This design was run with a modified .lib file in place of the original IHP SG13G2 PDK's. Gate delays, capacitances and power were changed (see the excerpt below), so these are not the results of the original IHP SG13G2. The PDK's .lef, .gds and wire RC files are unchanged.

## src/rtl/instr_prefetch_queue.sv

```systemverilog
// Instruction prefetch queue: sequential fetch-PC generation, a bounded number of
// outstanding imem requests, and an in-order {pc, instr, fault} queue for decode.
// A redirect flushes the queue and marks every in-flight response for discard.
module instr_prefetch_queue #(
   parameter int unsigned     XLEN         = 32,
   parameter int unsigned     DEPTH        = 4,
   parameter int unsigned     MAX_OUTST    = 2,
   parameter logic [XLEN-1:0] RESET_VECTOR = '0
) (
   input  logic            clk,
   input  logic            reset_n,
   input  logic            redirect_valid,
   input  logic [XLEN-1:0] redirect_pc,
   output logic            imem_req_valid,
   input  logic            imem_req_ready,
   output logic [XLEN-1:0] imem_req_addr,
   input  logic            imem_rsp_valid,
   input  logic [31:0]     imem_rsp_data,
   input  logic            imem_rsp_err,
   output logic            out_valid,
   input  logic            out_ready,
   output logic [31:0]     out_instr,
   output logic [XLEN-1:0] out_pc,
   output logic            out_fault
);

   localparam int unsigned PW  = $clog2(DEPTH);
   localparam int unsigned CW  = $clog2(DEPTH + 1);
   localparam int unsigned OW  = $clog2(MAX_OUTST + 1);
   localparam logic [31:0] NOP = 32'h0000_0013;

   // architectural state
   logic [XLEN-1:0] fetch_pc_q, fetch_pc_d;
   logic [XLEN-1:0] rsp_pc_q, rsp_pc_d;
   logic [OW-1:0]   inflight_q, inflight_d;
   logic [OW-1:0]   drop_q, drop_d;
   logic            halted_q, halted_d;
   logic [PW-1:0]   wr_ptr_q, wr_ptr_d;
   logic [PW-1:0]   rd_ptr_q, rd_ptr_d;
   logic [CW-1:0]   count_q, count_d;

   // queue storage
   logic [XLEN-1:0] pc_mem_q    [DEPTH];
   logic [31:0]     instr_mem_q [DEPTH];
   logic            fault_mem_q [DEPTH];

   // registered head of queue
   logic            out_valid_q, out_valid_d;
   logic [31:0]     out_instr_q, out_instr_d;
   logic [XLEN-1:0] out_pc_q, out_pc_d;
   logic            out_fault_q, out_fault_d;

   // handshake decode
   logic [31:0]     used_s;
   logic            req_valid_s;
   logic            req_fire_s;
   logic            push_s;
   logic            pop_s;
   logic [31:0]     push_instr_s;
   logic [XLEN-1:0] redirect_tgt_s;

   // Decode request credit, response push and decoder pop for this cycle.
   always_comb begin
      // slots already promised: queued entries plus live (non-discarded) responses
      used_s         = 32'(count_q) + 32'(inflight_q) - 32'(drop_q);
      req_valid_s    = reset_n && !redirect_valid && !halted_q
                       && (inflight_q < OW'(MAX_OUTST)) && (used_s < 32'(DEPTH));
      req_fire_s     = req_valid_s && imem_req_ready;
      push_s         = imem_rsp_valid && (drop_q == '0) && !redirect_valid;
      pop_s          = out_valid_q && out_ready && !redirect_valid;
      push_instr_s   = imem_rsp_err ? NOP : imem_rsp_data;
      redirect_tgt_s = redirect_pc & ~XLEN'(3);
   end

   // Next-state for fetch/response PCs, counters and queue pointers; redirect wins.
   always_comb begin
      fetch_pc_d = fetch_pc_q;
      rsp_pc_d   = rsp_pc_q;
      drop_d     = drop_q;
      halted_d   = halted_q;
      wr_ptr_d   = wr_ptr_q;
      rd_ptr_d   = rd_ptr_q;
      count_d    = count_q;
      inflight_d = inflight_q + OW'(req_fire_s) - OW'(imem_rsp_valid);
      if (redirect_valid) begin
         fetch_pc_d = redirect_tgt_s;
         rsp_pc_d   = redirect_tgt_s;
         halted_d   = 1'b0;
         // every response still outstanding after this cycle belongs to the old path
         drop_d     = inflight_q - OW'(imem_rsp_valid);
         wr_ptr_d   = '0;
         rd_ptr_d   = '0;
         count_d    = '0;
      end else begin
         if (req_fire_s) begin
            fetch_pc_d = fetch_pc_q + XLEN'(4);
         end else begin
            fetch_pc_d = fetch_pc_q;
         end
         if (imem_rsp_valid && (drop_q != '0)) begin
            drop_d = drop_q - OW'(1);
         end else begin
            drop_d = drop_q;
         end
         if (push_s) begin
            rsp_pc_d = rsp_pc_q + XLEN'(4);
            wr_ptr_d = wr_ptr_q + PW'(1);
            halted_d = halted_q | imem_rsp_err;
         end else begin
            rsp_pc_d = rsp_pc_q;
            wr_ptr_d = wr_ptr_q;
            halted_d = halted_q;
         end
         if (pop_s) begin
            rd_ptr_d = rd_ptr_q + PW'(1);
         end else begin
            rd_ptr_d = rd_ptr_q;
         end
         count_d = count_q + CW'(push_s) - CW'(pop_s);
      end
   end

   // Next head: the entry at the new read pointer, taken from the incoming push
   // when that push lands exactly at the head (it is not in storage yet).
   always_comb begin
      if (count_d == '0) begin
         out_valid_d = 1'b0;
         out_instr_d = NOP;
         out_pc_d    = '0;
         out_fault_d = 1'b0;
      end else if (push_s && (rd_ptr_d == wr_ptr_q)) begin
         out_valid_d = 1'b1;
         out_instr_d = push_instr_s;
         out_pc_d    = rsp_pc_q;
         out_fault_d = imem_rsp_err;
      end else begin
         out_valid_d = 1'b1;
         out_instr_d = instr_mem_q[rd_ptr_d];
         out_pc_d    = pc_mem_q[rd_ptr_d];
         out_fault_d = fault_mem_q[rd_ptr_d];
      end
   end

   // Control state and registered head outputs.
   always_ff @(posedge clk or negedge reset_n) begin
      if (!reset_n) begin
         fetch_pc_q  <= RESET_VECTOR;
         rsp_pc_q    <= RESET_VECTOR;
         inflight_q  <= '0;
         drop_q      <= '0;
         halted_q    <= 1'b0;
         wr_ptr_q    <= '0;
         rd_ptr_q    <= '0;
         count_q     <= '0;
         out_valid_q <= 1'b0;
         out_instr_q <= NOP;
         out_pc_q    <= '0;
         out_fault_q <= 1'b0;
      end else begin
         fetch_pc_q  <= fetch_pc_d;
         rsp_pc_q    <= rsp_pc_d;
         inflight_q  <= inflight_d;
         drop_q      <= drop_d;
         halted_q    <= halted_d;
         wr_ptr_q    <= wr_ptr_d;
         rd_ptr_q    <= rd_ptr_d;
         count_q     <= count_d;
         out_valid_q <= out_valid_d;
         out_instr_q <= out_instr_d;
         out_pc_q    <= out_pc_d;
         out_fault_q <= out_fault_d;
      end
   end

   // Queue storage write on accepted (non-discarded) response.
   always_ff @(posedge clk or negedge reset_n) begin
      if (!reset_n) begin
         for (int i = 0; i < int'(DEPTH); i++) begin
            pc_mem_q[i]    <= '0;
            instr_mem_q[i] <= NOP;
            fault_mem_q[i] <= 1'b0;
         end
      end else if (push_s) begin
         pc_mem_q[wr_ptr_q]    <= rsp_pc_q;
         instr_mem_q[wr_ptr_q] <= push_instr_s;
         fault_mem_q[wr_ptr_q] <= imem_rsp_err;
      end
   end

   assign imem_req_valid = req_valid_s;
   assign imem_req_addr  = fetch_pc_q;
   assign out_valid      = out_valid_q;
   assign out_instr      = out_instr_q;
   assign out_pc         = out_pc_q;
   assign out_fault      = out_fault_q;

endmodule
```

## config.mk

```make
export PLATFORM = ihp-sg13g2
export DESIGN_NAME = instr_prefetch_queue
export DESIGN_NICKNAME = d
export VERILOG_FILES = /design/src/rtl/instr_prefetch_queue.sv
export SDC_FILE = /design/constraint.sdc
export NUM_CORES = 1
export LEC_CHECK = 0
export ABC_CLOCK_PERIOD_IN_PS = 1500
export BUFFER_PORTS_ARGS = -buffer_cell sg13g2_buf_1
export CAP_MARGIN = 20
export CORE_AREA = 24 24 312 315
export DETAILED_ROUTE_END_ITERATION = 8
export DIE_AREA = 0 0 336 339
export LIB_FILES = /design/modified/sg13g2_stdcell_typ_1p20V_25C.lib
export PLACE_DENSITY_LB_ADDON = 0.12
export SLEW_MARGIN = 30
export SYNTH_ARGS = -nofsm -noshare
export SYNTH_HDL_FRONTEND = slang
export SYNTH_SLANG_ARGS = --single-unit
```

## constraint.sdc

```tcl
create_clock -name clk -period 1.5 [get_ports clk]
set_input_delay 0 -clock clk [delete_from_list [all_inputs] [get_ports clk]]
set_output_delay 0 -clock clk [all_outputs]
set_load 0.05 [all_outputs]
```

## ihp-sg13g2_excerpts/config.mk

```make
# Excerpt of ihp-sg13g2/config.mk
# A value set with ?= is a default, which the design's own settings replace.
export DONT_USE_CELLS += \
sg13g2_lgcp_1 \
sg13g2_sighold \
sg13g2_slgcp_1 \
sg13g2_dfrbp_2
export IO_PLACER_V ?= Metal2
export IO_PLACER_H ?= Metal3
export MIN_ROUTING_LAYER    ?= Metal2
export MAX_ROUTING_LAYER    ?= Metal5
```

## ihp-sg13g2_excerpts/tech.lef

```lef
# Excerpt of ihp-sg13g2/lef/sg13g2_tech.lef
LAYER Metal1
  TYPE ROUTING ;
  DIRECTION HORIZONTAL ;
  PITCH 0.42 ;
  WIDTH 0.16 ;
END Metal1
LAYER Metal2
  TYPE ROUTING ;
  DIRECTION VERTICAL ;
  PITCH 0.48 ;
  WIDTH 0.20 ;
END Metal2
LAYER Metal3
  TYPE ROUTING ;
  DIRECTION HORIZONTAL ;
  PITCH 0.42 ;
  WIDTH 0.20 ;
END Metal3
LAYER Metal4
  TYPE ROUTING ;
  DIRECTION VERTICAL ;
  PITCH 0.48 ;
  WIDTH 0.20 ;
END Metal4
LAYER Metal5
  TYPE ROUTING ;
  DIRECTION HORIZONTAL ;
  PITCH 0.42 ;
  WIDTH 0.20 ;
END Metal5
# Excerpt of ihp-sg13g2/lef/sg13g2_stdcell.lef
SITE CoreSite
  CLASS CORE ;
  SIZE 0.48 BY 3.78 ;
END CoreSite
```

## ihp-sg13g2_excerpts/setRC.tcl

```tcl
# Excerpt of ihp-sg13g2/setRC.tcl
# kohm/um and pF/um, for estimates until the routed wires are extracted.
set_layer_rc -layer Metal2 -resistance 2.53519E-03 -capacitance 1.69121E-04
set_layer_rc -layer Metal3 -resistance 1.54329E-03 -capacitance 1.82832E-04
set_layer_rc -layer Metal4 -resistance 6.31424E-04 -capacitance 1.66454E-04
set_layer_rc -layer Metal5 -resistance 6.84051E-04 -capacitance 8.57431E-05
set_wire_rc -signal -resistance 2.07259E-03 -capacitance 1.73072E-04
set_wire_rc -clock -resistance 2.48603E-03 -capacitance 1.44812E-04
```

## ihp-sg13g2_excerpts/modified/cells.lib

```liberty
/* modified .lib: these are not the original PDK's values */
/* Excerpt of the modified library that the flow read. Cells: for some kinds of gate, the type with
   the most total area after synthesis of the first run. Some cells of the worst setup path after
   synthesis of the first run are included. Delay tables are given for some arcs of that path, cut
   to the rows and columns near its slews and loads. Where several tables fit an arc's edges, the
   slowest sets its delay; tables that set no delay on this path are left out. Further tables are
   examples, with their first few index points only. Other cells, attributes and tables are omitted.
   */
/* /design/modified/sg13g2_stdcell_typ_1p20V_25C.lib (modified) */
library (sg13g2_stdcell_typ_1p20V_25C) {
  delay_model : table_lookup;
  capacitive_load_unit (1,pf);
  leakage_power_unit : "1pW";
  time_unit : "1ns";
  voltage_unit : "1V";
  nom_voltage : 1.2;
  power_lut_template (POWER_7x7ds1) {
    variable_1 : input_transition_time;
    variable_2 : total_output_net_capacitance;
  }
  lu_table_template (TIMING_DELAY_7x7ds1) {
    variable_1 : input_net_transition;
    variable_2 : total_output_net_capacitance;
  }
  power_lut_template (passive_POWER_7x1ds1) {
    variable_1 : input_transition_time;
  }
  cell (sg13g2_a21oi_1) {
    area : 9.072;
    cell_leakage_power : 61.8176;
    pin (Y) {
      direction : "output";
      function : "!((A1*A2)+B1)";
      max_capacitance : 0.3;
      timing () {
        related_pin : "A2";
        timing_sense : negative_unate;
        timing_type : combinational;
        cell_fall (TIMING_DELAY_7x7ds1) {
          index_1 ("0.0186, 0.0966");
          index_2 ("0.001, 0.0234, 0.039");
          values ( \
            "0.0472245, 0.149302, 0.218433", \
            "0.0783272, 0.18963, 0.259334" \
          );
        }
      }
    }
    pin (A1) {
      direction : "input";
      capacitance : 0.0036167;
      rise_capacitance : 0.0035831;
      fall_capacitance : 0.0036503;
    }
    pin (A2) {
      direction : "input";
      capacitance : 0.00365939;
      rise_capacitance : 0.00371498;
      fall_capacitance : 0.00360379;
    }
    pin (B1) {
      direction : "input";
      capacitance : 0.00345395;
      rise_capacitance : 0.00353856;
      fall_capacitance : 0.00336935;
    }
  }
  cell (sg13g2_and2_1) {
    area : 9.072;
    cell_leakage_power : 83.9421;
    pin (X) {
      direction : "output";
      function : "(A*B)";
      max_capacitance : 0.3;
      timing () {
        related_pin : "A";
        timing_sense : positive_unate;
        timing_type : combinational;
        cell_rise (TIMING_DELAY_7x7ds1) {
          index_1 ("0.0966, 0.174, 0.3294");
          index_2 ("0.001, 0.0234, 0.039");
          values ( \
            "0.0935628, 0.159833, 0.201278", \
            "0.11363, 0.180685, 0.222346", \
            "0.141993, 0.211819, 0.253246" \
          );
        }
      }
    }
    pin (A) {
      direction : "input";
      capacitance : 0.00279682;
      rise_capacitance : 0.00279881;
      fall_capacitance : 0.00279481;
    }
    pin (B) {
      direction : "input";
      capacitance : 0.00278973;
      rise_capacitance : 0.00284845;
      fall_capacitance : 0.00273101;
    }
  }
  cell (sg13g2_buf_1) {
    area : 7.2576;
    cell_leakage_power : 80.5314;
    pin (X) {
      direction : "output";
      function : "A";
      max_capacitance : 0.3;
      timing () {
        related_pin : "A";
        timing_sense : positive_unate;
        timing_type : combinational;
        cell_rise (TIMING_DELAY_7x7ds1) {
          index_1 ("0.0186, 0.0966, 0.174");
          index_2 ("0.0234, 0.039, 0.0648, 0.108");
          values ( \
            "0.0749548, 0.103279, 0.150032, 0.22813", \
            "0.0969982, 0.125369, 0.172048, 0.250266", \
            "0.111006, 0.139323, 0.186081, 0.264194" \
          );
        }
      }
    }
    pin (A) {
      direction : "input";
      capacitance : 0.00176544;
      rise_capacitance : 0.00178833;
      fall_capacitance : 0.00174256;
    }
  }
  cell (sg13g2_dfrbpq_1) {
    area : 48.9888;
    cell_leakage_power : 347.151;
    pin (Q) {
      direction : "output";
      function : "IQ";
      max_capacitance : 0.3;
      timing () {
        related_pin : "CLK";
        timing_sense : non_unate;
        timing_type : rising_edge;
        cell_rise (TIMING_DELAY_7x7ds1) {
          index_1 ("0.0186, 0.0966");
          index_2 ("0.0234, 0.039, 0.0648");
          values ( \
            "0.237065, 0.283413, 0.360314", \
            "0.277881, 0.324353, 0.400871" \
          );
        }
      }
    }
    pin (CLK) {
      direction : "input";
      capacitance : 0.00216035;
      rise_capacitance : 0.00231609;
      fall_capacitance : 0.00197865;
      internal_power () {
        rise_power (passive_POWER_7x1ds1) {
          index_1 ("0.0186, 0.0966");
          values ( \
            "0.0170121, 0.0164172" \
          );
        }
      }
    }
    pin (D) {
      direction : "input";
      capacitance : 0.0011073;
      rise_capacitance : 0.00109943;
      fall_capacitance : 0.00111518;
    }
    pin (RESET_B) {
      direction : "input";
      capacitance : 0.00396759;
      rise_capacitance : 0.00397534;
      fall_capacitance : 0.00396114;
    }
    ff (IQ,IQN) {
      clear : "RESET_B'";
      clocked_on : "CLK";
      next_state : "D";
    }
  }
  cell (sg13g2_inv_1) {
    area : 5.4432;
    cell_leakage_power : 46.6224;
    pin (Y) {
      direction : "output";
      function : "!(A)";
      max_capacitance : 0.3;
      timing () {
        related_pin : "A";
        timing_sense : negative_unate;
        timing_type : combinational;
        cell_rise (TIMING_DELAY_7x7ds1) {
          index_1 ("0.0186, 0.0966");
          index_2 ("0.001, 0.0234, 0.039");
          values ( \
            "0.0154235, 0.0636727, 0.0961028", \
            "0.0298751, 0.0955342, 0.129256" \
          );
        }
      }
    }
    pin (A) {
      direction : "input";
      capacitance : 0.00260938;
      rise_capacitance : 0.00265647;
      fall_capacitance : 0.0025623;
    }
  }
  cell (sg13g2_mux2_1) {
    area : 18.144;
    cell_leakage_power : 189.681;
    pin (X) {
      direction : "output";
      function : "(!S*A0)+(S*A1)";
      max_capacitance : 0.3;
      internal_power () {
        related_pin : "S";
        rise_power (POWER_7x7ds1) {
          index_1 ("0.0186, 0.0966, 0.174");
          index_2 ("0.001, 0.0234, 0.039");
          values ( \
            "0.0106198, 0.0110651, 0.0110973", \
            "0.010513, 0.0109357, 0.011004", \
            "0.0104764, 0.0108163, 0.0108884" \
          );
        }
      }
    }
    pin (A0) {
      direction : "input";
      capacitance : 0.00230786;
      rise_capacitance : 0.0023431;
      fall_capacitance : 0.00227261;
    }
    pin (A1) {
      direction : "input";
      capacitance : 0.00239423;
      rise_capacitance : 0.00242933;
      fall_capacitance : 0.00235913;
    }
    pin (S) {
      direction : "input";
      capacitance : 0.00419176;
      rise_capacitance : 0.00423017;
      fall_capacitance : 0.00415334;
    }
  }
  cell (sg13g2_mux4_1) {
    area : 38.1024;
    pin (X) {
      direction : "output";
      function : "(A0*(!S0*!S1))+(A1*(S0*!S1))+(A2*(!S0*S1))+(A3*(S0*S1))";
      max_capacitance : 0.3;
      timing () {
        related_pin : "S0";
        timing_sense : negative_unate;
        timing_type : combinational;
        when : "(A2 * !A3 * S1)";
        cell_fall (TIMING_DELAY_7x7ds1) {
          index_1 ("0.0966, 0.174, 0.3294");
          index_2 ("0.001, 0.0234");
          values ( \
            "0.260215, 0.349906", \
            "0.28825, 0.377844", \
            "0.329501, 0.418883" \
          );
        }
      }
    }
    pin (A0) {
      direction : "input";
      capacitance : 0.00230939;
      rise_capacitance : 0.00234548;
      fall_capacitance : 0.0022733;
    }
    pin (A1) {
      direction : "input";
      capacitance : 0.00229058;
      rise_capacitance : 0.00232446;
      fall_capacitance : 0.00225672;
    }
    pin (A2) {
      direction : "input";
      capacitance : 0.00230827;
      rise_capacitance : 0.00234292;
      fall_capacitance : 0.00227362;
    }
    pin (A3) {
      direction : "input";
      capacitance : 0.00235953;
      rise_capacitance : 0.00239321;
      fall_capacitance : 0.00232584;
    }
    pin (S0) {
      direction : "input";
      capacitance : 0.00684649;
      rise_capacitance : 0.00815945;
      fall_capacitance : 0.00553353;
    }
    pin (S1) {
      direction : "input";
      capacitance : 0.00416498;
      rise_capacitance : 0.00421084;
      fall_capacitance : 0.00411912;
    }
  }
  cell (sg13g2_nand2_1) {
    area : 7.2576;
    cell_leakage_power : 74.746;
    pin (Y) {
      direction : "output";
      function : "!(A*B)";
      max_capacitance : 0.3;
      timing () {
        related_pin : "B";
        timing_sense : negative_unate;
        timing_type : combinational;
        cell_rise (TIMING_DELAY_7x7ds1) {
          index_1 ("0.0186, 0.0966");
          index_2 ("0.001, 0.0234");
          values ( \
            "0.0182706, 0.0622635", \
            "0.0360433, 0.0920964" \
          );
        }
      }
      internal_power () {
        related_pin : "B";
        rise_power (POWER_7x7ds1) {
          index_1 ("0.0186, 0.0966, 0.174");
          index_2 ("0.001, 0.0234, 0.039");
          values ( \
            "0.00193733, 0.00208386, 0.00205935", \
            "0.00178582, 0.00194866, 0.00195382", \
            "0.00190137, 0.00188742, 0.00192427" \
          );
        }
      }
    }
    pin (A) {
      direction : "input";
      capacitance : 0.00253962;
      rise_capacitance : 0.00257632;
      fall_capacitance : 0.00250291;
    }
    pin (B) {
      direction : "input";
      capacitance : 0.00262075;
      rise_capacitance : 0.00272451;
      fall_capacitance : 0.00251698;
    }
  }
  cell (sg13g2_nor2_1) {
    area : 7.2576;
    pin (Y) {
      direction : "output";
      function : "!(A+B)";
      max_capacitance : 0.3;
      timing () {
        related_pin : "B";
        timing_sense : negative_unate;
        timing_type : combinational;
        cell_rise (TIMING_DELAY_7x7ds1) {
          index_1 ("0.0186, 0.0966");
          index_2 ("0.001, 0.0234");
          values ( \
            "0.0276461, 0.13095", \
            "0.0454883, 0.158487" \
          );
        }
      }
    }
    pin (A) {
      direction : "input";
      capacitance : 0.00294946;
      rise_capacitance : 0.00292181;
      fall_capacitance : 0.0029771;
    }
    pin (B) {
      direction : "input";
      capacitance : 0.00283149;
      rise_capacitance : 0.00290299;
      fall_capacitance : 0.00275998;
    }
  }
  cell (sg13g2_nor2b_1) {
    area : 9.072;
    cell_leakage_power : 92.4832;
    pin (Y) {
      direction : "output";
      function : "!(A+!B_N)";
      max_capacitance : 0.3;
    }
    pin (A) {
      direction : "input";
      capacitance : 0.00283578;
      rise_capacitance : 0.00290746;
      fall_capacitance : 0.00276409;
    }
    pin (B_N) {
      direction : "input";
      capacitance : 0.00219795;
      rise_capacitance : 0.00222725;
      fall_capacitance : 0.00216867;
    }
  }
  cell (sg13g2_o21ai_1) {
    area : 9.072;
    cell_leakage_power : 132.972;
    pin (Y) {
      direction : "output";
      function : "!((A1+A2)*B1)";
      max_capacitance : 0.3;
      timing () {
        related_pin : "A1";
        timing_sense : negative_unate;
        timing_type : combinational;
        cell_rise (TIMING_DELAY_7x7ds1) {
          index_1 ("0.0186, 0.0966");
          index_2 ("0.001, 0.0234, 0.039");
          values ( \
            "0.0454522, 0.152066, 0.225069", \
            "0.0648368, 0.174102, 0.247297" \
          );
        }
      }
    }
    pin (A1) {
      direction : "input";
      capacitance : 0.00262981;
      rise_capacitance : 0.00270206;
      fall_capacitance : 0.00255756;
    }
    pin (A2) {
      direction : "input";
      capacitance : 0.00260567;
      rise_capacitance : 0.00275148;
      fall_capacitance : 0.00245985;
    }
    pin (B1) {
      direction : "input";
      capacitance : 0.00250351;
      rise_capacitance : 0.0025737;
      fall_capacitance : 0.00243332;
    }
  }
  cell (sg13g2_or2_1) {
    area : 9.072;
    cell_leakage_power : 89.6181;
    pin (X) {
      direction : "output";
      function : "(A+B)";
      max_capacitance : 0.3;
      timing () {
        related_pin : "A";
        timing_sense : positive_unate;
        timing_type : combinational;
        cell_rise (TIMING_DELAY_7x7ds1) {
          index_1 ("0.0186, 0.0966");
          index_2 ("0.001, 0.0234, 0.039");
          values ( \
            "0.059185, 0.128458, 0.174063", \
            "0.0982069, 0.168029, 0.21369" \
          );
        }
      }
    }
    pin (A) {
      direction : "input";
      capacitance : 0.00269094;
      rise_capacitance : 0.00268064;
      fall_capacitance : 0.00270123;
    }
    pin (B) {
      direction : "input";
      capacitance : 0.00250386;
      rise_capacitance : 0.00256037;
      fall_capacitance : 0.00244734;
    }
  }
  cell (sg13g2_tielo) {
    area : 7.2576;
    cell_leakage_power : 53.7986;
    pin (L_LO) {
      direction : "output";
      function : "0";
    }
  }
  cell (sg13g2_xnor2_1) {
    area : 14.5152;
    cell_leakage_power : 103.227;
    pin (Y) {
      direction : "output";
      function : "!(A^B)";
      max_capacitance : 0.3;
      timing () {
        related_pin : "B";
        timing_sense : non_unate;
        timing_type : combinational;
        cell_fall (TIMING_DELAY_7x7ds1) {
          index_1 ("0.0186, 0.0966");
          index_2 ("0.001, 0.0234");
          values ( \
            "0.0375474, 0.123342", \
            "0.0607775, 0.15621" \
          );
        }
      }
    }
    pin (A) {
      direction : "input";
      capacitance : 0.00657749;
      rise_capacitance : 0.00661633;
      fall_capacitance : 0.00653866;
    }
    pin (B) {
      direction : "input";
      capacitance : 0.00595332;
      rise_capacitance : 0.00597824;
      fall_capacitance : 0.0059284;
    }
  }
}
```

The following results are with the modified .lib, not the original.
Word level (Yosys, flattened, before mapping). Index checks and enable logic that the tools add are counted.

Bits in registers: 402. Output and inout port bits: 99. Word-level logic and storage cells: 102.

$add $sub $neg: 12. $lt $le $gt $ge: 5. Equality and inequality tests: 1. Muxes and demuxes: 37. Bitwise logic cells: 3. Reduce and logical (&&, ||, !) cells: 20.

Operators with widths (number): 32-bit 2-to-1 mux (14); 128-bit bitwise mux (2); 32-bit binary-select mux with 2-bit select (2); 32-bit by 3-bit adder with 32-bit output, second input constant (2); 32-bit demux with 2-bit select (1); 32-bit by 3-bit < comparator with 1-bit output, second input constant (1); 1-bit logical AND (12); 2-bit 2-to-1 mux (6); 1-bit 2-to-1 mux (8); 2-bit nonzero test (4); 3-bit >= comparator, second input constant (2); 2-bit NOT with 3-bit output (2); 4-bit by 2-bit subtractor with 5-bit output (1); 2-bit by 1-bit adder with 2-bit output, second input constant (2); 3-bit by 2-bit adder with 4-bit output (1); 4-bit bitwise mux (1); 2-bit by 1-bit subtractor with 2-bit output (2); 3-bit by 1-bit adder with 3-bit output (1); 3-bit logical NOT (1); 3-bit by 1-bit < comparator with 1-bit output, second input constant (1); 3-bit 2-to-1 mux (1); 3-bit by 1-bit subtractor with 3-bit output (1); 2-bit by 1-bit adder with 2-bit output (1); 1-bit binary-select mux with 2-bit select (1); other kinds (7) (8).

Longest topological paths before layout. Gate-level depths: netlist of the first run.

Depth after elaboration: 10. Depth in mapped cells: 11. Mapped depth without buffers: 7.

Worst setup path after synthesis of the first run. OpenSTA, ideal clock, no wires.

Path type: flip-flop to flip-flop. Start: register out_valid_q (netlist: out_valid). End: register out_pc_q[13] (netlist: out_pc[13]). Library setup time: 0.133 ns. Arrival time: 1.347 ns. Required time: 1.367 ns. Path slack: 0.020 ns. Cell stages (with the launch flop): 9. Buffers on the path: 2. Cell sequence: dfrbpq_1 > and2_1 > xnor2_1 > nor2_1 > buf_1 > buf_1 > mux4_1 > nand2_1 > a21oi_1.

Cells in the longest elaborated chain, start to end: 10. Elaborated cells between the ends (all ways): 15.

Ends and longest elaborated chain: from (decl) (RTL line 48) `logic out_valid_q, out_valid_d;`; from (signal assigned) (RTL line 168) `out_valid_q <= out_valid_d;`; 1-bit logical AND (*) (2 in series) (RTL line 70) `pop_s = out_valid_q && out_ready && !redirect_valid;`; 2-bit 2-to-1 mux (RTL line 114) `if (pop_s) begin`; 2-bit 2-to-1 mux (RTL line 85) `if (redirect_valid) begin`; 2-bit NOT with 3-bit output (not written as such) (RTL line 139) `out_pc_d = pc_mem_q[rd_ptr_d];`; 32-bit binary-select mux with 2-bit select (RTL line 139); 32-bit 2-to-1 mux (not written as such) (2 in series) (RTL line 139); 32-bit 2-to-1 mux (RTL line 131) `end else if (push_s && (rd_ptr_d == wr_ptr_q)) begin`; 32-bit 2-to-1 mux (*) (RTL line 126) `if (count_d == '0) begin`; net out_pc_d[13] (RTL line 50) `logic [XLEN-1:0] out_pc_q, out_pc_d;`; to (signal assigned) (RTL line 170) `out_pc_q <= out_pc_d;`; to (decl) (RTL line 50).

Mark *: on every way through the listed nets, which the timed path passes. The rest lies on a longest branch. The select of a mux whose other input is x is not followed. A chain may end at the register's enable or synchronous reset.

Final worst setup path of the first run.
Start: register drop_q[1]. End: register fetch_pc_q[18] (netlist: imem_req_addr[18]).

Cells in the longest elaborated chain, start to end: 5.

Ends and longest elaborated chain: from (decl) (RTL line 36) `logic [OW-1:0] drop_q, drop_d;`; from (signal assigned) (RTL line 163) `drop_q <= drop_d;`; 4-bit by 2-bit subtractor with 5-bit output (RTL line 65) `used_s = 32'(count_q) + 32'(inflight_q) - 32'(drop_q);`; 32-bit by 3-bit < comparator with 1-bit output (RTL line 67) `&& (inflight_q < OW'(MAX_OUTST)) && (used_s < 32'(DEPTH));`; 1-bit logical AND (RTL line 67); 1-bit logical AND (RTL line 68) `req_fire_s = req_valid_s && imem_req_ready;`; 2-bit nonzero test (no source line); to (signal assigned) (RTL line 160) `fetch_pc_q <= fetch_pc_d;`; to (decl) (RTL line 33) `logic [XLEN-1:0] fetch_pc_q, fetch_pc_d;`.

No other way between the ends.

Cells and area after synthesis of the first run, for the excerpt's cell types.
Cells by type: dfrbpq_1 (number 388, area 19007.7 um2); mux2_1 (number 163, area 2957.5 um2); mux4_1 (number 63, area 2400.5 um2); nand2_1 (number 267, area 1937.8 um2); o21ai_1 (number 122, area 1106.8 um2); a21oi_1 (number 117, area 1061.4 um2); buf_1 (number 140, area 1016.1 um2); xnor2_1 (number 33, area 479.0 um2); nor2b_1 (number 39, area 353.8 um2); nor2_1 (number 44, area 319.3 um2); inv_1 (number 34, area 185.1 um2); and2_1 (number 14, area 127.0 um2); or2_1 (number 5, area 45.4 um2); tielo (number 1, area 7.3 um2); types not in the excerpt (19) (number 169, area 1894.2 um2); all cells (number 1599, area 32898.7 um2).

Slew, load and delay along the worst setup path after synthesis of the first run. OpenSTA, ideal clock, no wires.

Path type: flip-flop to flip-flop. Clock arrival at the launching flip-flop: 0.0000 ns.

Arc by arc: dfrbpq_1 (arc CLK -> Q, edges rise -> rise, input transition 0.0000 ns, load capacitance 0.0581 pF, cell delay 0.3307 ns); and2_1 (arc A -> X, edges rise -> rise, input transition 0.2592 ns, load capacitance 0.0148 pF, cell delay 0.1716 ns); xnor2_1 (arc B -> Y, edges rise -> fall, input transition 0.0735 ns, load capacitance 0.0028 pF, cell delay 0.0612 ns); nor2_1 (arc B -> Y, edges fall -> rise, input transition 0.0362 ns, load capacitance 0.0078 pF, cell delay 0.0635 ns); buf_1 (arc A -> X, edges rise -> rise, input transition 0.0659 ns, load capacitance 0.0445 pF, cell delay 0.1267 ns); buf_1 (arc A -> X, edges rise -> rise, input transition 0.1228 ns, load capacitance 0.0816 pF, cell delay 0.2072 ns); mux4_1 (arc S0 -> X, edges rise -> fall, input transition 0.2201 ns, load capacitance 0.0025 pF, cell delay 0.3066 ns); nand2_1 (arc B -> Y, edges fall -> rise, input transition 0.0445 ns, load capacitance 0.0037 pF, cell delay 0.0300 ns); a21oi_1 (arc A2 -> Y, edges rise -> fall, input transition 0.0232 ns, load capacitance 0.0011 pF, cell delay 0.0496 ns).

Arrival time: 1.3469 ns. Required time: 1.3668 ns. Path slack: 0.0198 ns.

The following results are with the modified .lib, not the original.
==> results.md, run 1 <==
* Post-layout min period at 1400 ps
* Buffers added on ports at 163
* VDD IR max at around 23000 uV
* Yosys warns at 1
* Worst path cell trace: nor2b_1, and2_1, a221oi_1, or4_1, buf_2, buf_1, buf_1, a21oi_1, xor2_1, mux2_1
* Setup violators final at 0
* Worst-case clock skew at approximately 3.8 ps
* Lkg Pwr at 2.69 uW
* Critical Path Fanout Max at 7
* Power Density at roughly 1300 mW/mm2
* Metal4 Track Usage GR at 0%
* Total Wirelength at around 66000 um
* Layout overhead on the synthesized area at 17.6%
* Clock transition at path regs at around 20 ps
* Pre-antenna DRT Iters at 5
* H-tree depth at 3
* Final Instance Area at between 0.03 and 0.04 mm2
* Starting density of the core at between 30% and 40%
* GPL Wtd Cong at 0.538
* Number of DRC markers in iteration 0 at around 440
* Final Hold Vio Count at 0
* Initial antenna violation count at 0
* Worst path slowest cell: dfrbpq_2
* Num rows at 76
* Die X at around 340 um
* Pins over their fanout limit at 0
* Synth Instances at 1599
* Vias in the first global route at ~14000
* Most frequent cells after synthesis: dfrbpq_1, nand2_1, mux2_1
* Most Crowded Layer GR: Metal2
* Inserted Clock Buffers at just under 60
* Rel. slew slack at around 90%
* Worst setup SP type: flip-flop
* Critical path's top delay family: simple AND/OR/NAND/NOR gates
* Clock latency on the worst-skew pair at around 160 ps
* Crit path capture type: flip-flop
* Pin count of the biggest net entering global routing at 9
* Hold_ws at 32.9 ps
* Slew Limit Fails at 0
* Wire length of the first global-routing pass at about 100000 um
* Fin crit share at approximately 93%
* F_max at approximately 700 MHz
* Yosys top cell area share at between 50% and 60%
* Clk buf depth at 3
* Synth Cell Area at ~0.033 mm2
* Vias per inst at between 6 and 7
* Clk sinks at about 390
* Gr ovfl total at 0
* Via count at about 13000
* Share of cells above drive strength 1 at roughly 5.7%
* Post-DP HPWL at about 51000 um
* RSZ-0062 raised after global routing: false
* Ys flop type: dfrbpq_1
* # diodes at 0
* Die area at around 0.11 mm2
* Die height at 339 um
* Max_cap viols at 0
* CTS tree: done
* Metal2 Use GR at between 15 and 20%
* Worst-Margin Slew at roughly 240 ps
* Synth top area cells: dfrbpq_1, mux2_1, mux4_1
* Wire per inst at between 30 and 40 um
* DRC at 0
* GR Util All Layers at around 7.5%
* WS Path Type: reg -> reg
* Clock tree root buffer cell: buf_16
* Total negative setup slack at 0 ps
* Hold crit path type: in -> reg
* Yosys cell types at 33
* Yosys top cell by area: dfrbpq_1
* Placed cell areas at around 0.035 mm2
* FF+latch count, synth at approximately 390
* Critical path buffers and inverters at 3
* Core region area at approximately 0.083 mm2
* TAP cells at 0
* Outcome: completed
* Most frequent CP cell: buf_1
* Arr. time, crit path at about 1400 ps
* # IOs at 170
* Synthesized area per cell at just over 20 um2
* Worst path max stage delay at 220 ps
* Final net count at ~2100
* Sequential-to-total area share from yosys stat at 57.8%
* Antenna viol nets, final at 0
* Critical path data required time at roughly 1500 ps
* GR Metal3 Demand/Resource at ~13%
* Most common cell in the synthesized netlist: dfrbpq_1
## where the power goes
group / internal, uW / switching, uW
Combinational: 4010 / 3830
Clock: 9400 / 2660
Sequential: 28000 / 882
## flip-flops by register name (all words and copies together) (netlist names), 3 cells and up
register,count
count_q,3
rsp_pc_q,30
out_pc,30
pc_mem_q,120
out_instr,32
instr_mem_q,128
imem_req_addr,30
fault_mem_q,4
## cell families after synthesis
kind of cell           count (synthesis)  synth area share, %
AND/OR/NAND/NOR                      491                 12.2
flip-flops                           388                 57.8
AO/OA/AOI/OAI                        253                 7.19
multiplexers                         226                 16.3
buffers and inverters                185                 4.13
XOR/XNOR                              55                 2.43
other                                  1               0.0221
## worst paths after layout
kind                             startpoint           endpoint  slack, ps  depth (start not counted)
setup / recovery                  drop_q[1]  imem_req_addr[18]        100                         10
hold / removal               redirect_pc[2]   imem_req_addr[2]         30                          2
setup reg to reg                  drop_q[1]  imem_req_addr[18]        100                         10
hold reg to reg            instr_mem_q[123]   instr_mem_q[123]        260                          2
max in group asynchronous           reset_n    instr_mem_q[24]        520                          8
min in group asynchronous           reset_n  imem_req_addr[21]        270                          3
## per-stage QoR
step / power [uW] / std cells / util [%] / setup WS [ps]
finish: 48800 / 1997 / 46.7 / 100
global route: 50200 / 1997 / 46.7 / 2.26
CTS: 49000 / 1997 / 46.7 / 67.9
detailed placement: 36800 / 1886 / 42.3 / 73.3
global placement: 36800 / 1886 / 42.3 / 79.6
floorplan: 34500 / 1602 / - / 19.8
## layout by cell type, fill, tap and decap left out, types with 37 or more instances in the layout
cell           synthesis  routed
a21oi_1              117     116
buf_1                140     396
buf_16                 0      65
buf_2                  7      39
dfrbpq_1             388     387
dlygate4sd3_1          0      45
mux2_1               163     163
mux4_1                63      63
nand2_1              267     267
nand2b_1              37      37
nor2_1                44      44
nor2b_1               39      39
o21ai_1              122     122
## cell type report
class | instances | area, um2
Fill cell | 4680 | 44100
Clock inverter | 1 | 10.9
Tie cell | 4 | 29.0
Clock buffer | 65 | 2950
Timing Repair Buffer | 480 | 3960
Inverter | 34 | 185
Sequential cell | 388 | 19000
Multi-Input combinational cell | 1025 | 12500
## repair_timing
item                                    CTS  global route
endpoints found under the setup margin    0            22
hold endpoints to repair                107             0
hold buffers                             45             0
setup buffers                             0             0
resized for setup                         0             4
## layer usage
layer | routed length (um) | up-vias | share of wire, %
Metal5 | 0 | - | 0
Metal1 | - | 6671 | -
Metal4 | 624 | 0 | 0.95
Metal2 | 32400 | 5878 | 49
Metal3 | 32600 | 101 | 50
No activity file was read; power rests on OpenSTA's default activity.
==> run 2: changes to the inputs <==
==> constraint.sdc (replaced) <==
create_clock -name clk -period 1.5 [get_ports clk]
set_input_delay 0.075 -clock clk [delete_from_list [all_inputs] [get_ports clk]]
set_output_delay 0.075 -clock clk [all_outputs]
set_load 0.05 [all_outputs]
The following results are with the modified .lib, not the original.
==> results.md, run 2 (same netlist as run 1, synthesis figures left out) <==
* Die X at 336 um (unchanged)
* VDD IR max at 16500 uV (-29%)
* RSZ-0062 raised after global routing: false
* Post-layout min period at 1390 ps (-7.60 ps)
* Wire per inst at 33.5 um (+2.1%)
* Hold crit path type: in -> reg
* Fin crit share at 92.8% (-0.51 points)
* Total Wirelength at 65500 um (about the same)
* FF-to-FF Start: inflight_q[1]
* Max_cap viols at 0 (unchanged)
* Slew Limit Fails at 0 (unchanged)
* Reg2Reg Depth at 10 (unchanged)
* Final Hold Vio Count at 0 (unchanged)
* GPL Wtd Cong at 0.539 (+0.11%)
* Buffers added on ports at 163 (unchanged)
* Biggest register: instr_mem_q
* Clock transition at path regs at 10 ps (about the same)
* F_max at 718 MHz (+0.55%)
* Critical path's top delay family: compound AO/OA/AOI/OAI gates
* Pin count of the biggest net entering global routing at 9 (unchanged)
* Commonest non-fill, non-tap cells in the layout: buf_1, dfrbpq_1, nand2_1
* Post-DP HPWL at 50500 um (-0.31%)
* Critical Path Fanout Max at 7 (unchanged)
* R2R setup slack at 110 ps (about the same)
* Inserted Clock Buffers at 58 (unchanged)
* H-tree depth at 3 (unchanged)
* Metal3 WL at 32300 um (-0.80%)
* Worst path slowest cell: dfrbpq_1
* Wire length of the first global-routing pass at 100000 um (-0.37%)
* Crit path capture type: flip-flop
* Worst-case clock skew at 4.49 ps (+0.734 ps)
* WS Path Type: reg -> reg
* Antenna viol nets, final at 0 (unchanged)
* Power Density at 1280 mW/mm2 (+1.7%)
* TAP cells at 0 (unchanged)
* Core region area at 0.0827 mm2 (unchanged)
* CTS tree: done
* Hold Startpoint: imem_rsp_data[20]
* Rel. slew slack at 89.6% (-0.87 points)
* Clock latency on the worst-skew pair at 160 ps (about the same)
* Outcome: completed
* Num rows at 76 (unchanged)
* Vias in the first global route at 13900 (-0.32%)
* Reg-to-reg endpoint: imem_req_addr[18]
* Commonest non-fill, non-tap cell in the layout: buf_1
* Pins over their fanout limit at 0 (unchanged)
* Layout overhead on the synthesized area at 15.4%
* Worst Hold Path EP: instr_mem_q[116]
* Die height at 339 um (unchanged)
* DRC at 0 (unchanged)
* Worst-Margin Slew at 261 ps (+21.9 ps)
* Worst path cell trace: nor2b_2, o21ai_1, a221oi_1, or4_1, buf_2, buf_2, buf_2, a21oi_1, xor2_1, mux2_1
* Arr. time, crit path at 1420 ps (about the same)
* Most frequent CP cell: buf_2
* Starting density of the core at 39.8% (unchanged)
* Wl on Metal2 at 32700 um (+0.89%)
* # diodes at 0 (unchanged)
* Pre-antenna DRT Iters at 4 (-1)
* # IOs at 170 (unchanged)
* Via count at 12400 (-1.6%)
* Lkg Pwr at 2.73 uW (+1.4%)
* Uppermost layer routed: Metal4
* Die area at 0.114 mm2 (unchanged)
* Worst setup SP type: flip-flop
* Critical path data required time at 1530 ps (about the same)
* Share of cells above drive strength 1 at 5.68% (+0.022 points)
* Detail Route Metal4 WL at 533 um (-15%)
* Clock tree root buffer cell: buf_16
* Gr ovfl total at 0 (unchanged)
* Util after Layout at 45.9% (-0.88 points)
* Final net count at 2019 (-2.1%)
* Vias per inst at 6.37 (+0.53%)
* Number of DRC markers in iteration 0 at 450 (+2.7%)
* Setup violators final at 0 (unchanged)
* GR Util All Layers at 7.45% (-0.030 points)
* Critical path buffers and inverters at 3 (unchanged)
* Initial antenna violation count at 0 (unchanged)
* Max FFs per register at 128 (unchanged)
* Clk sinks at 388 (unchanged)
* Worst path max stage delay at 210 ps (about the same)
* Hold Path Cell Cnt at 3 (+1)
* Total negative setup slack at 0 ps (unchanged)
* Clk buf depth at 3 (unchanged)
run 2: cell type report:
cell class,instances,area (um2)
fill,4694,44800
timing repair buffer,437,3240
inverter,34,185
clock inverter,1,10.9
tie,4,29.0
sequential,388,19000
clock buffer,65,2950
multi-input combinational,1025,12500
run 2: routing by layer:
metal / GRT usage, % / up-vias
Metal5: 0 / -
Metal1: - / 6567
Metal4: 0 / 0
Metal3: 13.4 / 62
Metal2: 16.6 / 5814
run 2: through the flow:
| step | hold WS, ps | worst slack, ps | total power [uW] | instance area [um2] | instances |
|---|---|---|---|---|---|
| after floorplan | 175 | 19.8 | 34500 | 32900 | 1602 |
| after global placement | 232 | 83.1 | 36800 | 35000 | 1887 |
| after detailed placement | 234 | 75.7 | 36800 | 35000 | 1887 |
| after CTS | 26.3 | 78.8 | 48900 | 37900 | 1953 |
| after global routing | 41.6 | 2.66 | 50100 | 38000 | 1954 |
| final | 67.1 | 108 | 48700 | 38000 | 1954 |
run 2: how the worst max path moves through the flow:
stage                        from  cells after the start                 to  slack (ps)
global placement    inflight_q[1]                     11  imem_req_addr[16]          80
global route            drop_q[0]                     11  imem_req_addr[17]           3
CTS                 inflight_q[1]                     11  imem_req_addr[15]          80
detailed placement      drop_q[1]                     10  imem_req_addr[18]          80
floorplan               out_valid                      8         out_pc[13]          20
finish              inflight_q[1]                     10  imem_req_addr[18]         110
run 2: tightest hold or removal path, stage by stage:
cell and delay (ps):
buf_1 40, nand2b_1 40, o21ai_1 40
run 2: report_power, final:
part	internal [uW]	switching, uW
sequential	28000	870
clock	9400	2630
combinational	3910	3860
run 2: repair_timing:
action                                  in CTS  in global routing
resized for setup                            0                  3
hold buffers                                 0                  0
setup buffers                                0                  1
endpoints found under the setup margin       0                 12
==> run 3: changes to the inputs <==
- PLACE_DENSITY_LB_ADDON: 0.12 -> unset
The following results are with the modified .lib, not the original.
==> results.md, run 3 (same netlist as run 1, synthesis figures left out) <==
* Die area at 0.114 mm2 (unchanged)
* Final Total Pwr at 48800 uW (+0.37%)
* Rel. slew slack at 89.8% (+0.22 points)
* Commonest non-fill, non-tap cell in the layout: buf_1
* Die height at 339 um (unchanged)
* Outcome: completed
* Hold_ws at 63.8 ps (-3.28 ps)
* Antenna viol nets, final at 0 (unchanged)
* Vias per inst at 6.46 (+1.4%)
* Hold Startpoint: imem_rsp_data[25]
* Vias in the first global route at 13800 (-0.83%)
* # hold bufs at CTS at 0 (unchanged)
* Wl on Metal2 at 32200 um (-1.3%)
* Worst-Margin Slew at 255 ps (-5.50 ps)
* Max_cap viols at 0 (unchanged)
* Pin count of the biggest net entering global routing at 9 (unchanged)
* Worst Hold Path EP: instr_mem_q[25]
* Worst path slowest cell: dfrbpq_2
* Fin crit share at 94.1% (+1.3 points)
* Final worst setup slack at 89.0 ps (-19.0 ps)
* TAP cells at 0 (unchanged)
* Initial antenna violation count at 1 (+1)
* Layout overhead on the synthesized area at 15.4% (about the same)
* CTS tree: done
* Post-Place Worst Slack at 29.7 ps (-46.1 ps)
* Hold crit path type: in -> reg
* Pre-antenna DRT Iters at 4 (unchanged)
* Worst path max stage delay at 230 ps (+20 ps)
* Worst path cell trace: nor2b_1, and2_1, a221oi_1, buf_2, or4_1, buf_2, buf_2, buf_1, a21oi_1, xor2_1, mux2_1
* Buffers added on ports at 163 (unchanged)
* Power Density at 1290 mW/mm2 (+0.33%)
* Gr ovfl total at 0 (unchanged)
* RSZ-0062 raised after global routing: true
* Reg-to-reg endpoint: imem_req_addr[19]
* Via count at 12600 (+1.4%)
* Crit path capture type: flip-flop
* Clk buf depth at 3 (unchanged)
* Critical path's top delay family: simple AND/OR/NAND/NOR gates
* Wire per inst at 33.0 um (-1.5%)
* Pins over their fanout limit at 0 (unchanged)
* Worst-case clock skew at 4.77 ps (+0.275 ps)
* Wire length of the first global-routing pass at 98900 um (-1.0%)
* Clock transition at path regs at 20 ps (about the same)
* Metal3 WL at 31700 um (-1.8%)
* Uppermost layer routed: Metal4
* Commonest non-fill, non-tap cells in the layout: buf_1, dfrbpq_1, nand2_1
* Num rows at 76 (unchanged)
* GPL Wtd Cong at 0.568 (+5.4%)
* # IOs at 170 (unchanged)
* DRC at 0 (unchanged)
* Clock tree root buffer cell: buf_16
* Hold Path Cell Cnt at 3 (unchanged)
* Inserted Clock Buffers at 58 (unchanged)
* GR Util All Layers at 7.32% (-0.13 points)
* Total Wirelength at 64500 um (-1.5%)
* Biggest register: instr_mem_q
* Lkg Pwr at 2.74 uW (+0.11%)
* Max FFs per register at 128 (unchanged)
* Critical Path Fanout Max at 8 (+1)
* Arr. time, crit path at 1450 ps (+30 ps)
* Post-DP HPWL at 50000 um (-1.1%)
* Slew Limit Fails at 0 (unchanged)
* FF-to-FF Start: drop_q[1]
* Die X at 336 um (unchanged)
* Share of cells above drive strength 1 at 5.53% (-0.15 points)
* Final Hold Vio Count at 0 (unchanged)
* Number of DRC markers in iteration 0 at 506 (+12%)
* Most frequent CP cell: buf_2
* F_max at 709 MHz (-1.3%)
* Clock latency on the worst-skew pair at 160 ps (about the same)
* Core region area at 0.0827 mm2 (unchanged)
* H-tree depth at 3 (unchanged)
* VDD IR max at 21800 uV (+32%)
* R2R setup slack at 90 ps (-20 ps)
* Setup violators final at 0 (unchanged)
* Worst setup SP type: flip-flop
* Post-layout min period at 1410 ps (+19.0 ps)
* Detail Route Metal4 WL at 551 um (+3.4%)
* WS Path Type: reg -> reg
* Reg2Reg Depth at 11 (+1)
* Critical path data required time at 1540 ps (about the same)
* Clk sinks at 388 (unchanged)
* Starting density of the core at 39.8% (unchanged)
* Final net count at 2017 (-0.099%)
* Critical path buffers and inverters at 4 (+1)
## run 3: cell types whose count changed in the layout (fill, tap and decap cells not counted), sizes merged
cell,change
antennanp,+1
inv,-1
## run 3: per-stage QoR
step                setup TNS, ps  instances  util [%]  area, um2
global route                -23.6       1954      45.9      38000
finish                          0       1954      45.9      38000
detailed placement              0       1885      42.2      35000
floorplan                       0       1602         -      32900
CTS                             0       1952      45.8      37900
global placement                0       1885      42.2      35000
## run 3: worst reg2reg max path, stage delays in order (launching register included)
cell and delay (ps):
dfrbpq_2 230, nor2b_1 100, and2_1 100, a221oi_1 70, buf_2 60, or4_1 160
buf_2 90, buf_2 90, buf_1 70, a21oi_1 110, xor2_1 110, mux2_1 100
## run 3: how the worst max path moves through the flow
| stage | from | to | cells past startpoint |
|---|---|---|---|
| 6_report | drop_q[1] | imem_req_addr[19] | 11 |
| 2_1_floorplan | out_valid | out_pc[13] | 8 |
| 3_3_place_gp | out_valid | out_pc[17] | 11 |
| 4_1_cts | out_valid | out_pc[17] | 11 |
| 5_1_grt | drop_q[1] | imem_req_addr[20] | 11 |
| 3_5_place_dp | out_valid | out_pc[23] | 10 |
## run 3: per-layer routing
metal | vias to the layer above | GRT usage, %
Metal5 | - | 0
Metal4 | 0 | 0
Metal3 | 105 | 13.1
Metal2 | 5943 | 16.4
Metal1 | 6573 | -
## run 3: area by class of cell
cell class	count	area, um2
diodes	1	5.44
clock buffers	67	2980
fillers	4661	44800
inverters	34	185
multi-input cells	1025	12500
flip-flops and latches	388	19000
tie cells	4	29.0
repair buffers	435	3210
## run 3: what timing repair did
item                       4_1_cts  5_1_grt
setup endpoints to repair        0       75
resized for setup                0        5
setup buffers                    0        1
## run 3: power by group
part           internal [uW]  switching [uW]
logic                   3960            3830
registers              28000             946
clock network           9480            2620
total                  41400            7400
